[config.mk]
export PLATFORM = ihp-sg13g2
export DESIGN_NAME = udp_recv
export DESIGN_NICKNAME = d
export VERILOG_FILES = /design/src/rtl/udp_recv.sv
export SDC_FILE = /design/constraint.sdc
export NUM_CORES = 1
export LEC_CHECK = 0
export BUFFER_PORTS_ARGS = -buffer_cell sg13g2_buf_4
export CAP_MARGIN = 20
export CORE_ASPECT_RATIO = 0.8
export CORE_UTILIZATION = 45
export DETAILED_ROUTE_END_ITERATION = 6
export PLACE_DENSITY = 0.65
export REMOVE_ABC_BUFFERS = 1
export SLEW_MARGIN = 0
export SYNTH_ARGS = -nofsm -noshare
export SYNTH_HDL_FRONTEND = slang
export SYNTH_SLANG_ARGS = --single-unit
[constraint.sdc]
create_clock -name r_clk -period 4.85 [get_ports r_clk]
set_clock_uncertainty 0.1 [all_clocks]
set_input_delay 0.485 -clock r_clk [delete_from_list [all_inputs] [get_ports r_clk]]
set_output_delay 0.485 -clock r_clk [all_outputs]
set_load 0.02 [all_outputs]
[src/rtl/udp_recv.sv]
// MII receive path: nibble-wide Ethernet frame parser.
// Stages: preamble/SFD, MAC header, IPv4 or ARP, UDP header, payload.
// Frames addressed to this station have their UDP payload nibbles written
// to a downstream FIFO. Each frame ends with an ok/err pulse, and valid ARP
// requests raise arp_req.
// Handshake: there is no back-pressure. fifo_wr is a one-cycle write strobe
// with fifo_data valid in the same cycle. The FIFO must accept every strobe.
module udp_recv #(
  parameter int MAX_LEN = 1472
) (
  input  logic        r_clk,
  input  logic        rst_n,
  input  logic        rx_dv,
  input  logic [3:0]  rx_data,
  input  logic [47:0] local_mac,
  input  logic [31:0] local_ip,
  input  logic [15:0] local_port,
  output logic [3:0]  fifo_data,
  output logic        fifo_wr,
  output logic [15:0] udp_len,
  output logic        frame_ok,
  output logic        frame_err,
  output logic        arp_req,
  output logic [47:0] arp_src_mac,
  output logic [31:0] arp_src_ip
);
  typedef enum logic [2:0] {SKIP, IDLE, PRE, MAC, IP, UDP, DATA, ARP} state_t;

  localparam logic [15:0] MAX_TOT = 16'(MAX_LEN + 8);
  // Bit-reflected form of the Ethernet residue 32'hC704DD7B, because the CRC
  // register below shifts right (LSB-first).
  localparam logic [31:0] CRC_RESIDUE = 32'hDEBB20E3;

  state_t      state, state_nx;
  logic [11:0] cnt;        // nibble index within the current state
  logic [3:0]  lo;         // previous nibble (low half of the byte being built)
  logic [39:0] sh;         // last five completed bytes, newest in [7:0]
  logic [15:0] csum;       // running one's-complement IP header sum
  logic [31:0] crc;
  logic [16:0] data_cnt;   // payload nibbles written so far
  logic [47:0] sha_q;
  logic [31:0] spa_q;

  logic        wr_nx, ok_nx, err_nx, arp_nx;
  logic [7:0]  cur_byte;
  logic [15:0] cur_word;
  logic [31:0] cur_dw;
  logic [47:0] cur_mac;
  logic [16:0] csum_add;
  logic [15:0] csum_nx;
  logic [31:0] crc_nx;
  logic [16:0] target;
  logic        crc_good;

  function automatic logic [31:0] crc_nibble(input logic [31:0] c, input logic [3:0] d);
    logic [31:0] r;
    r = c;
    for (int i = 0; i < 4; i++) begin
      if (r[0] ^ d[i]) r = (r >> 1) ^ 32'hEDB88320;
      else             r = r >> 1;
    end
    return r;
  endfunction

  // Field views ending with the nibble being sampled this cycle.
  assign cur_byte = {rx_data, lo};
  assign cur_word = {sh[7:0], cur_byte};
  assign cur_dw   = {sh[23:0], cur_byte};
  assign cur_mac  = {sh[39:0], cur_byte};
  assign csum_add = {1'b0, csum} + {1'b0, cur_word};
  assign csum_nx  = csum_add[15:0] + {15'd0, csum_add[16]};
  assign crc_nx   = crc_nibble(crc, rx_data);
  assign target   = {udp_len, 1'b0};
  assign crc_good = (crc == CRC_RESIDUE);

  // State register.
  always_ff @(posedge r_clk or negedge rst_n) begin
    if (!rst_n) state <= SKIP;
    else        state <= state_nx;
  end

  // Next-state logic, header filters and end-of-frame result decisions.
  always_comb begin
    state_nx = state;
    wr_nx    = 1'b0;
    ok_nx    = 1'b0;
    err_nx   = 1'b0;
    arp_nx   = 1'b0;
    if (!rx_dv) begin
      state_nx = IDLE;
      if (state == DATA) begin
        if (crc_good && data_cnt == target) ok_nx = 1'b1;
        else                                err_nx = 1'b1;
      end
      if (state == ARP && cnt >= 12'd56 && crc_good) arp_nx = 1'b1;
    end else begin
      case (state)
        SKIP: state_nx = SKIP;
        IDLE: state_nx = (rx_data == 4'h5) ? PRE : SKIP;
        PRE: begin
          if (rx_data == 4'hD && cnt >= 12'd6) state_nx = MAC;
          else if (rx_data != 4'h5)            state_nx = SKIP;
        end
        MAC: begin
          if (cnt == 12'd11 && cur_mac != local_mac && cur_mac != '1) state_nx = SKIP;
          if (cnt == 12'd27) begin
            if (cur_word == 16'h0800)      state_nx = IP;
            else if (cur_word == 16'h0806) state_nx = ARP;
            else                           state_nx = SKIP;
          end
        end
        IP: begin
          if (cnt == 12'd1 && cur_byte != 8'h45)  state_nx = SKIP;
          if (cnt == 12'd19 && cur_byte != 8'd17) state_nx = SKIP;
          if (cnt == 12'd39)
            state_nx = (cur_dw == local_ip && csum_nx == 16'hFFFF) ? UDP : SKIP;
        end
        UDP: begin
          if (cnt == 12'd7 && cur_word != local_port) state_nx = SKIP;
          if (cnt == 12'd11 && (cur_word < 16'd8 || cur_word > MAX_TOT)) state_nx = SKIP;
          if (cnt == 12'd15) state_nx = DATA;
        end
        DATA: wr_nx = (data_cnt != target);
        ARP: begin
          if (cnt == 12'd3  && cur_word != 16'h0001) state_nx = SKIP;
          if (cnt == 12'd7  && cur_word != 16'h0800) state_nx = SKIP;
          if (cnt == 12'd11 && cur_word != 16'h0604) state_nx = SKIP;
          if (cnt == 12'd15 && cur_word != 16'h0001) state_nx = SKIP;
          if (cnt == 12'd55 && cur_dw != local_ip)   state_nx = SKIP;
        end
        default: state_nx = SKIP;
      endcase
    end
  end

  // Datapath: counters, byte assembly, checksums, captures and registered outputs.
  always_ff @(posedge r_clk or negedge rst_n) begin
    if (!rst_n) begin
      cnt         <= '0;
      lo          <= '0;
      sh          <= '0;
      csum        <= '0;
      crc         <= '1;
      data_cnt    <= '0;
      sha_q       <= '0;
      spa_q       <= '0;
      fifo_data   <= '0;
      fifo_wr     <= 1'b0;
      udp_len     <= '0;
      frame_ok    <= 1'b0;
      frame_err   <= 1'b0;
      arp_req     <= 1'b0;
      arp_src_mac <= '0;
      arp_src_ip  <= '0;
    end else begin
      lo <= rx_data;
      if (cnt[0]) sh <= {sh[31:0], cur_byte};

      if (state_nx != state)  cnt <= '0;
      else if (cnt != '1)     cnt <= cnt + 12'd1;

      if (state != IP)                         csum <= '0;
      else if (rx_dv && cnt[1:0] == 2'b11)     csum <= csum_nx;

      // CRC restarts on the SFD and then covers every nibble, FCS included.
      if (state == PRE)                        crc <= '1;
      else if (rx_dv && state inside {MAC, IP, UDP, DATA, ARP}) crc <= crc_nx;

      if (state != DATA)  data_cnt <= '0;
      else if (wr_nx)     data_cnt <= data_cnt + 17'd1;

      if (rx_dv && state == UDP && cnt == 12'd15) udp_len <= sh[23:8] - 16'd8;

      if (rx_dv && state == ARP && cnt == 12'd27) sha_q <= cur_mac;
      if (rx_dv && state == ARP && cnt == 12'd35) spa_q <= cur_dw;

      fifo_wr <= wr_nx;
      if (wr_nx) fifo_data <= rx_data;
      frame_ok  <= ok_nx;
      frame_err <= err_nx;
      arp_req   <= arp_nx;
      if (arp_nx) begin
        arp_src_mac <= sha_q;
        arp_src_ip  <= spa_q;
      end
    end
  end
endmodule
# [After elaboration in Yosys (flattened, before gate mapping)]
# Cells that the tools add are included.
[classes] muxes=43 n_eq_ne=41 magnitude_cmp=4 n_bitwise=8 n_addsub=5 reduce_logical=30
[ops] operator="32-bit two-way mux" n=6
[ops] operator="3-bit two-way mux" n=19
[ops] operator="13-bit inverter with 14-bit output" n=4
[ops] operator="48-bit != test" n=1
[ops] operator="48-bit != test (second input constant)" n=1
[ops] operator="12-bit by 6-bit equality test with 1-bit output (second input constant)" n=3
[ops] operator="17-bit two-way mux" n=2
[ops] operator="16-bit by 12-bit equality test with 1-bit output (second input constant)" n=2
[ops] operator="32-bit equality test" n=1
[ops] operator="32-bit equality test (second input constant)" n=1
[ops] operator="16-bit two-way mux" n=2
[ops] operator="32-bit != test" n=1
[ops] operator="12-bit by 4-bit equality test with 1-bit output (second input constant)" n=2
[ops] operator="12-bit by 5-bit equality test with 1-bit output (second input constant)" n=2
[ops] operator="12-bit two-way mux" n=2
[ops] operator="1-bit logical AND" n=23
[ops] operator="3-bit one-hot mux with 7 select lines" n=1
[ops] operator="16-bit by 16-bit adder with 17-bit output" n=1
[ops] operator="17-bit by 1-bit adder with 17-bit output (second input constant)" n=1
[ops] operator="17-bit equality test" n=1
[ops] operator="17-bit != test" n=1
[ops] operator="16-bit by 1-bit adder with 16-bit output" n=1
[ops] operator="16-bit equality test (second input constant)" n=1
[ops] operator="16-bit by 11-bit greater-than comparator with 1-bit output (second input constant)" n=1
[ops] operator="31 further kinds" n=51
[totals] reg_bits=308 output_inout_bits=104 elab_cells=148 input_bits=103

# [Logic depth before layout (Yosys ltp)]
# Gate-level depths: netlist of run 1.
[logic_depth] word_depth=11 ltp_mapped=18 depth_no_buf=11

# [Least setup slack after synthesis of run 1]
# No wires, ideal clock.
[synth_path] kind="input port to flip-flop" from="in rx_data[0]" to="reg state[2]" setup_ps=124 required_time_ps=4626 n_path_buf=3 t_arrival_ps=2147 stages=13 slack_ps=2478 path_cell_list="buf_4 > or2_1 > buf_1 > a21oi_2 > a221oi_1 > buf_2 > mux2_1 > nor4_2 > nand4_1 > o21ai_1 > nand4_1 > or4_1 > a21oi_1"
[synth_via] elab_chain_cells=9 elab_cells_between_ends=53 cone_classes="add/sub: 2; order compare: 2; eq/ne: 15; mux: 20; reduce/logical: 14"
[synth_lines] item="from (decl)" line="14" rtl="input logic [3:0] rx_data,"
[synth_lines] item="branches (longest 7 deep; another with 16-bit by 16-bit adder with 17-bit output)"
[synth_lines] item="3-bit one-hot mux with 7 select lines (*)" line="97" rtl="case (state)"
[synth_lines] item="3-bit two-way mux (*)" line="89" rtl="if (!rx_dv) begin"
[synth_lines] item="net state_nx[2]" line="34" rtl="state_t state, state_nx;"
[synth_lines] item="to (signal assigned)" line="79" rtl="else state <= state_nx;"
[synth_lines] item="to (decl)" line="34"
# Mark *: on every way through the listed nets, which the timed path passes.
# A chain may end at the register's enable or synchronous reset.

# [Final worst setup path of run 1]
[layout_path] from="reg sh[2]" to="reg state[2]"
[layout_via] elab_chain_cells=9 elab_cells_between_ends=42 cone_classes="add/sub: 2; order compare: 2; eq/ne: 11; mux: 16; reduce/logical: 11"
[layout_lines] item="from (decl)" line="37" rtl="logic [39:0] sh;"
[layout_lines] item="from (signal assigned)" line="157" rtl="if (cnt[0]) sh <= {sh[31:0], cur_byte};"
[layout_lines] item="branches (longest 7 deep; another with 16-bit by 16-bit adder with 17-bit output)"
[layout_lines] item="3-bit one-hot mux with 7 select lines (*)" line="97"
[layout_lines] item="3-bit two-way mux (*)" line="89"
[layout_lines] item="net state_nx[2]" line="34"
# Marked as above.

==> summary.md, run 1 <==
## Worst setup path
* **CP Capture Type** flop
* **worst-path cell chain** buf_1 > buf_1 > a21oi_1 > o21ai_1 > a21oi_1 > o21ai_1 > a221oi_1 > a21oi_1 > nand4_1 > o21ai_1 > nand4_1 > or4_1 > a21oi_1
* **critical path startpoint category** flop
* **data required time at the worst endpoint** 4.89 ns
* **Slowest-stage cell, CP** a221oi_1
* **worst reg2reg setup slack** 2.01 ns
* **Arr. time, crit path** 2.88 ns
* **critical path start-end classification** flop to flop
* **largest stage delay on the critical path** 0.31 ns
* **critical-path maximum fanout** 8
* **Worst path most repeated cell** a21oi_1

## Die
* **die extent in y** 267.0 um
* **placement row count** 61
* **Core ar.** 66,740 um2
* **area enclosed by the die boundary** 86,760 um2
* **count of pins on the block boundary** 207
* **number of tap cells added at floorplan** 0
* **starting density of the core** 0.4536
* **width of the die** 325.0 um

## Placement
* **routability-driven placement congestion ratio** 0.5657
* **HPWL after detailed placement** 51,660 um
* **post-placement cell area** 32,650 um2
* **buffers added on ports** 206
* **placed cell count** 1,792

## Clock tree
* **Post-CTS Hold Buffers** 0
* **clock tree from TritonCTS** done
* **clk sinks** 308
* **clock root buffer** buf_16
* **Resized cells post-CTS** 0
* **Post-CTS Setup Bufs** 0
* **buffers from clock root to sink, at most** 3
* **cts bufs inserted** 48
* **clock insertion delay at the later pin of the skew report** 0.27 ns
* **H-tree Lvls** 3
* **clk slew on worst S/H paths** 0.02 ns

## Global routing
* **largest net degree at the start of global routing** 9
* **antenna violations before repair** 0
* **via count of the first global-routing pass** 12,890
* **grt ovf** 0
* **global routing usage summed across all routing layers** 0.09616
* **global-route wire length before repair** 97,480 um

## Detailed routing
* **post-route ant nets** 0
* **vias per cell** 6.677
* **Residual DRC** 0
* **First DRT Iteration DRCs** 782
* **routed len/inst** 35.25 um
* **number of iterations in the first detailed-routing pass** 4
* **detailed-route via count** 12,300
* **post-detailed-routing wire length** 64,930 um

## Synth
* **Post-Synthesis Mean Instance Area** 18.72 um2
* **number of different library cells in the post-synthesis netlist** 37
* **register area share after synthesis** 0.4984
* **netlist area before placement** 30,270 um2
* **number of register bits inferred by synthesis** 308
* **number of synthesis warnings** 1
* **number of cells produced by synthesis** 1,617

## Timing
* **Max Fclk** 0.3520 GHz
* **Slew headroom** 0.7008
* **Final setup violation count** 0
* **Tmin final** 2.841 ns
* **setup TNS** 0 ns
* **unrepaired setup endpoints after global routing** false
* **Final Max Slew Viols** 0
* **slew at the pin closest to its max-slew limit** 0.7502 ns
* **crit share post-route** 0.5857
* **number of max-fanout violations in the final report** 0
* **final hold violation count** 0

## Power and ir drop
* **largest vdd supply drop** 0.005414 V
* **Seq pwr share** 0.555
* **internal portion of total power** 5.650 mW
* **LEAKAGE** 2242 nW
* **clock network power share** 0.314
* **share of total power consumed by net switching** 0.2100
* **net load switching power** 1.502 mW
* **power per cell area** 205.1 nW/um2
* **Logic pwr share** 0.131

## Outcome
* **run status** finished, final reports clean

## Finish
* **final standard cell count with taps included and fillers excluded** 1,842
* **post-route core utilization** 0.5227
* **top library cells by usage in the layout, fill and taps aside** dfrbpq_1, mux2_1, buf_4
* **antenna fix cells** 0
* **final std cell area, no fill** 34,880 um2
* **leading cell type in the layout, fill and taps excluded** dfrbpq_1
* **total number of nets in the final design** 1,945
* **share of cells above drive strength 1** 0.1498
* **area added between synthesis and finish** 15.24%

## Hold path
* **Hold/Removal Path Class** flop to flop

## Flow run
* **# Max-Cap Violations** 0

-- critical path: cells and delay by family, from the launching register on --
kind / cells / cell delay (ns)
AO/OA/AOI/OAI: 8 / 1.21
AND/OR/NAND/NOR: 3 / 0.63
flip-flops: 1 / 0.30
buffers and inverters: 2 / 0.47
-- flip-flops by register name (all words and copies together) (netlist names), 3 cells and up --
name         count
fifo_data        4
udp_len         16
sh              40
state            3
lo               4
spa_q           32
csum            16
data_cnt        17
cnt             12
sha_q           48
arp_src_mac     48
arp_src_ip      32
crc             32
-- power groups by stage --
stage / Combinational [mW] / Sequential, mW / Clock (mW)
global route: 1.03 / 4.00 / 2.34
finish: 0.937 / 3.97 / 2.24
floorplan: 0.535 / 3.97 / 0
detailed placement: 0.930 / 4.00 / 0
CTS: 0.934 / 3.97 / 2.25
global placement: 0.916 / 4.00 / 0
-- layout make-up --
| cell class | instances | area, um2 |
|---|---|---|
| Timing Repair Buffer | 361 | 4117 |
| Clock buffer | 49 | 2223 |
| Fill cell | 3579 | 31860 |
| Sequential cell | 308 | 15090 |
| Inverter | 34 | 188.7 |
| Clock inverter | 1 | 10.89 |
| Multi-Input combinational cell | 1089 | 13260 |
-- synthesized netlist by cell type, drive strengths merged --
master,n,share of area
or4,7,0.0034
nor2,94,0.023
and3,11,0.0046
nor4,33,0.013
nor2b,16,0.0048
dfrbpq,308,0.50
a21oi,43,0.013
nand3,41,0.012
buf,186,0.057
mux2,210,0.13
nand2b,12,0.0036
nand3b,8,0.0034
and4,6,0.0029
xor2,39,0.019
a21o,8,0.0034
inv,34,0.0062
or2,17,0.0052
nand2,105,0.025
nor3,33,0.011
xnor2,191,0.092
a221oi,14,0.0067
and2,26,0.0078
a22oi,7,0.0025
o21ai,93,0.028
or3,12,0.0050
nand4,63,0.023
-- path summary, 6_finish.rpt --
check / start / endpoint / depth (start not counted)
max reg2reg: sh[2]$_DFFE_PN0P_ / state[2]$_DFF_PN0_ / 13
min in group asynchronous: rst_n / lo[2]$_DFF_PN0_ / 1
max: sh[2]$_DFFE_PN0P_ / state[2]$_DFF_PN0_ / 13
max in group asynchronous: rst_n / sha_q[44]$_DFFE_PN0P_ / 7
min reg2reg: crc[5]$_DFFE_PN1P_ / crc[5]$_DFFE_PN1P_ / 2
min: crc[5]$_DFFE_PN1P_ / crc[5]$_DFFE_PN1P_ / 2
-- cell families after synthesis --
kind of cell / after synthesis / share of synthesized area
AO/OA/AOI/OAI: 165 / 0.05388
XOR/XNOR: 230 / 0.1103
buffers and inverters: 220 / 0.06365
flip-flops: 308 / 0.4984
multiplexers: 210 / 0.1259
AND/OR/NAND/NOR: 484 / 0.1479
-- metal layers --
| metal | wire length [um] | vias to the layer above | global-route usage | share of wire |
|---|---|---|---|---|
| Metal1 | - | 6183 | - | - |
| Metal2 | 30970 | 5757 | 0.2184 | 0.48 |
| Metal3 | 31700 | 350 | 0.1692 | 0.49 |
| Metal4 | 2185 | 9 | 0.001126 | 0.034 |
| Metal5 | 68 | - | 0 | 0.0010 |
-- through the flow --
stage / total power [mW] / hold WS, ns / setup slack (ns)
2_1_floorplan: 4.508 / 0.1706 / 1.278
3_3_place_gp: 4.914 / 0.1888 / 1.944
3_5_place_dp: 4.930 / 0.1936 / 1.858
4_1_cts: 7.157 / 0.1952 / 2.091
5_1_grt: 7.367 / 0.1910 / 1.790
6_report: 7.154 / 0.2004 / 2.009
Note: power is estimated with default switching activity, not from simulation.
==> run 2, diff against run 1 <==
Settings changed: PLACE_DENSITY 0.65 to 0.68.
Clock period 4.85 ns to 2.42 ns, I/O delays scaled along.
==> run 2 against run 1 <==
Sequential cell count did not move; global-route usage grew 0.16 points; highest routed layer unchanged; largest power group unchanged; critical endpoint unchanged; worst hold slack got worse by 0.099 ns; final cell count up 4.5%.
==> summary.md, run 2 (same netlist as run 1, synthesis figures left out) <==
## Outcome
* **run status** finished, final reports clean

## Worst setup path
* **data required time at the worst endpoint** 2.46 ns
* **CP delay by family, top** compound AO/OA/AOI/OAI gates
* **largest stage delay on the critical path** 0.27 ns
* **critical-path maximum fanout** 5
* **critical path start-end classification** flop to flop
* **CP Capture Type** flop
* **Arr. time, crit path** 2.39 ns
* **worst reg2reg setup slack** 0.07 ns
* **Slowest-stage cell, CP** or4_1
* **number of buffer and inverter stages on the critical path** 0
* **critical path startpoint category** flop
* **worst-path cell chain** a21oi_2 > o21ai_1 > a21oi_2 > a221oi_1 > mux2_1 > nor4_2 > nand4_1 > o21ai_1 > nand4_1 > or4_1 > a21oi_1

## Finish
* **leading cell type in the layout, fill and taps excluded** dfrbpq_1
* **total number of nets in the final design** 2,028
* **registers with the most flip-flops** arp_src_mac: 48 flops, sha_q: 48 flops, sh: 40 flops
* **area added between synthesis and finish** 18.13%
* **fillcell total** 3,479
* **antenna fix cells** 0
* **top library cells by usage in the layout, fill and taps aside** dfrbpq_1, buf_4, mux2_1
* **share of cells above drive strength 1** 0.1730
* **final std cell area, no fill** 35,760 um2

## Timing
* **Setup WS post-layout** 0.07289 ns
* **number of max-fanout violations in the final report** 0
* **slew at the pin closest to its max-slew limit** 0.4287 ns
* **crit share post-route** 0.9699
* **Final setup violation count** 0
* **unrepaired setup endpoints after global routing** true
* **final hold violation count** 0
* **Final Max Slew Viols** 0
* **Slew headroom** 0.8290
* **setup TNS** 0 ns
* **Tmin final** 2.347 ns
* **Max Fclk** 0.4261 GHz

## Die
* **area enclosed by the die boundary** 86,760 um2
* **count of pins on the block boundary** 207
* **number of tap cells added at floorplan** 0
* **placement row count** 61
* **Core ar.** 66,740 um2
* **starting density of the core** 0.4536
* **die extent in y** 267.0 um
* **width of the die** 325.0 um

## Global routing
* **global-route wire length before repair** 98,770 um
* **grt ovf** 0
* **antenna violations before repair** 0
* **global routing usage summed across all routing layers** 0.09775
* **via count of the first global-routing pass** 13,000
* **largest net degree at the start of global routing** 9

## Power and ir drop
* **Logic pwr share** 0.137
* **internal portion of total power** 11.39 mW
* **Total Power Consumption** 14.43 mW
* **power per cell area** 403.4 nW/um2
* **LEAKAGE** 2211 nW
* **net load switching power** 3.030 mW
* **share of total power consumed by net switching** 0.2100
* **clock network power share** 0.311
* **largest vdd supply drop** 0.009923 V
* **Seq pwr share** 0.552

## Clock tree
* **buffers from clock root to sink, at most** 3
* **clock tree from TritonCTS** done
* **clk slew on worst S/H paths** 0.03 ns
* **clock insertion delay at the later pin of the skew report** 0.27 ns
* **cts bufs inserted** 48
* **H-tree Lvls** 3
* **clk sinks** 308
* **clock root buffer** buf_16

## Detailed routing
* **post-route ant nets** 0
* **vias per cell** 6.582
* **detailed-route via count** 12,670
* **Residual DRC** 0
* **number of iterations in the first detailed-routing pass** 4
* **First DRT Iteration DRCs** 659
* **routed len/inst** 34.44 um
* **post-detailed-routing wire length** 66,290 um

## Placement
* **routability-driven placement congestion ratio** 0.5609
* **post-placement worst setup slack** -0.03304 ns
* **post-placement cell area** 33,290 um2
* **HPWL after detailed placement** 52,880 um
* **buffers added on ports** 206

## Flow run
* **# Max-Cap Violations** 0

## Hold path
* **Hold/Removal Path Class** input port to flop

==> run 2: path summary, 6_finish.rpt <==
check | start | end | cells past startpoint
worst max-delay path | lo[2]$_DFF_PN0_ | state[2]$_DFF_PN0_ | 11
worst min-delay path | rx_data[2] | lo[2]$_DFF_PN0_ | 2
worst max register to register | lo[2]$_DFF_PN0_ | state[2]$_DFF_PN0_ | 11
worst min register to register | crc[26]$_DFFE_PN1P_ | crc[26]$_DFFE_PN1P_ | 2
max in group asynchronous | rst_n | data_cnt[10]$_DFFE_PN0P_ | 4
min in group asynchronous | rst_n | arp_src_mac[7]$_DFFE_PN0P_ | 1
==> run 2: cell type report <==
type | instances | area (um2) | share of cell area
Clock buffer | 49 | 2223 | 0.06216
Multi-Input combinational cell | 1089 | 13310 | 0.3723
Timing Repair Buffer | 444 | 4917 | 0.1375
Clock inverter | 1 | 10.89 | 0.0003044
Inverter | 34 | 188.7 | 0.005277
Sequential cell | 308 | 15110 | 0.4225
==> run 2: per-layer routing <==
layer | track usage | routed length (um) | vias up
Metal1 | - | - | 6367
Metal2 | 0.2198 | 31710 | 5992
Metal3 | 0.1727 | 32450 | 308
Metal4 | 0.002399 | 2106 | 4
Metal5 | 0 | 17 | -
==> run 2: what timing repair did <==
item	CTS	global route
setup buffers	0	18
hold buffers	0	0
pin swaps	0	21
gates resized for setup	2	23
setup endpoints to repair	3	17
==> run 2: power by group through the flow <==
stage,combinational (mW),clock (mW),sequential [mW]
after detailed placement,1.94,0,8.00
after global routing,2.15,4.69,8.01
after global placement,1.92,0,7.99
after floorplan,1.07,0,7.96
final,1.98,4.49,7.96
after CTS,1.95,4.50,7.95
==> run 2: stage by stage <==
stage               utilization  std cells  hold slack, ns
floorplan                     -       1431          0.1706
global placement         0.4989       1857          0.1961
detailed placement       0.4989       1857          0.2026
CTS                      0.5327       1907         0.06697
global route             0.5358       1925         0.07061
finish                   0.5358       1925          0.1012
==> run 3, diff against run 2 <==
Settings changed: MAX_ROUTING_LAYER set to Metal4.
==> run 3 against run 2 <==
Global-route usage up 3.7 points; final area about the same; clock power is essentially flat; routed wire length about the same; largest cell class unchanged; critical path type unchanged; largest power group unchanged; utilization about the same; highest routed layer is now Metal4.
==> summary.md, run 3 (same netlist as run 1, synthesis figures left out) <==
## Global routing
* **global-route wire length before repair** 98,770 um
* **via count of the first global-routing pass** 13,100
* **antenna violations before repair** 0
* **global routing usage summed across all routing layers** 0.1349
* **largest net degree at the start of global routing** 9
* **grt ovf** 0

## Die
* **die extent in y** 267.0 um
* **count of pins on the block boundary** 207
* **number of tap cells added at floorplan** 0
* **placement row count** 61
* **starting density of the core** 0.4536
* **width of the die** 325.0 um
* **area enclosed by the die boundary** 86,760 um2
* **Core ar.** 66,740 um2

## Timing
* **unrepaired setup endpoints after global routing** true
* **final hold violation count** 0
* **slew at the pin closest to its max-slew limit** 0.4218 ns
* **number of max-fanout violations in the final report** 0
* **Max Fclk** 0.4320 GHz
* **Slew headroom** 0.8318
* **Tmin final** 2.315 ns
* **Final setup violation count** 0
* **Final Max Slew Viols** 0
* **crit share post-route** 0.9565

## Clock tree
* **clock insertion delay at the later pin of the skew report** 0.27 ns
* **Post-CTS Hold Buffers** 0
* **clk slew on worst S/H paths** 0.03 ns
* **clk sinks** 308
* **buffers from clock root to sink, at most** 3
* **clock tree from TritonCTS** done
* **H-tree Lvls** 3
* **clock root buffer** buf_16
* **cts bufs inserted** 48

## Power and ir drop
* **power per cell area** 403.3 nW/um2
* **LEAKAGE** 2208 nW
* **largest vdd supply drop** 0.009962 V
* **Total Power Consumption** 14.43 mW

## Hold path
* **launch point of the worst hold path** rx_data[2]
* **Hold/Removal Path Class** input port to flop

## Placement
* **buffers added on ports** 206
* **HPWL after detailed placement** 52,880 um
* **placed cell count** 1,857
* **routability-driven placement congestion ratio** 0.7023

## Detailed routing
* **vias per cell** 6.566
* **routed len/inst** 34.37 um
* **number of iterations in the first detailed-routing pass** 7
* **post-detailed-routing wire length** 66,230 um
* **Residual DRC** 0
* **First DRT Iteration DRCs** 696
* **detailed-route via count** 12,650
* **post-route ant nets** 0

## Finish
* **antenna fix cells** 0
* **share of cells above drive strength 1** 0.1759
* **top library cells by usage in the layout, fill and taps aside** dfrbpq_1, buf_4, mux2_1
* **final standard cell count with taps included and fillers excluded** 1,927
* **leading cell type in the layout, fill and taps excluded** dfrbpq_1
* **registers with the most flip-flops** arp_src_mac: 48 flops, sha_q: 48 flops, sh: 40 flops
* **total number of nets in the final design** 2,030
* **area added between synthesis and finish** 18.22%

## Worst setup path
* **largest stage delay on the critical path** 0.27 ns
* **critical-path maximum fanout** 4
* **worst-path cell chain** a22oi_1 > buf_2 > nor3_2 > a221oi_1 > a221oi_1 > mux2_1 > nor4_2 > nand4_1 > o21ai_1 > nand4_1 > or4_1 > a21oi_1
* **CP startpoint** lo[0]$_DFF_PN0_
* **Arr. time, crit path** 2.35 ns
* **startpoint of the worst register-to-register path** lo[0]$_DFF_PN0_
* **critical path start-end classification** flop to flop
* **critical path startpoint category** flop
* **data required time at the worst endpoint** 2.46 ns
* **CP Capture Type** flop
* **Slowest-stage cell, CP** or4_1

## Outcome
* **run status** finished, final reports clean

## Flow run
* **# Max-Cap Violations** 0

==> run 3: cell types whose count changed in the layout (fill, tap and decap cells not counted), sizes merged <==
cell / change
buf: +2
==> run 3: routing by layer <==
layer   routed length [um]  vias up  GRT usage
Metal5                   0        -          -
Metal4                2151        0   0.002595
Metal1                   -     6375          -
Metal2               31630     5938     0.2188
Metal3               32450      340     0.1730
==> run 3: final timing paths <==
path / to / depth (start not counted) / slack, ns
min in group asynchronous: arp_src_mac[7]$_DFFE_PN0P_ / 1 / 0.14
min: lo[2]$_DFF_PN0_ / 2 / 0.1
max reg2reg: state[2]$_DFF_PN0_ / 12 / 0.11
min reg2reg: crc[26]$_DFFE_PN1P_ / 2 / 0.21
max: state[2]$_DFF_PN0_ / 12 / 0.11
max in group asynchronous: data_cnt[10]$_DFFE_PN0P_ / 4 / 1.28
==> run 3: layout make-up <==
class	count	area, um2
multi-input combinational	1089	13320
fill	3482	30950
clock buffer	49	2223
inverter	34	188.7
timing repair buffer	446	4937
sequential	308	15110
clock inverter	1	10.89
==> run 3: report_power, final <==
| group | switching, mW | internal [mW] |
|---|---|---|
| sequential | 0.434 | 7.53 |
| combinational | 1.06 | 0.922 |
| clock | 1.54 | 2.95 |
| total | 3.03 | 11.4 |
==> run 3: what timing repair did <==
action | in CTS | in global routing
endpoints found under the setup margin | 3 | 17
gates resized for setup | 2 | 28
pin swaps | 0 | 19
setup buffers | 0 | 20
==> run 3: per-stage QoR <==
| step | hold slack (ns) | util | setup slack [ns] | instance area, um2 | setup TNS (ns) |
|---|---|---|---|---|---|
| 3_5_place_dp | 0.2026 | 0.4989 | -0.03304 | 33290 | -0.1003 |
| 3_3_place_gp | 0.1961 | 0.4989 | 0.02830 | 33290 | 0 |
| 2_1_floorplan | 0.1706 | - | -1.152 | 28530 | -65.97 |
| 4_1_cts | 0.06697 | 0.5327 | 0.02708 | 35550 | 0 |
| 5_1_grt | 0.07062 | 0.5362 | -0.08011 | 35790 | -0.2549 |
| 6_report | 0.09958 | 0.5362 | 0.1053 | 35790 | 0 |
==> run 3: worst max-delay path, delay by kind of cell, from the launching register on <==
kind,cells,cell delay (ns)
AO/OA/AOI/OAI,5,0.65
AND/OR/NAND/NOR,5,0.93
flip-flops,1,0.20
multiplexers,1,0.22
buffers and inverters,1,0.11
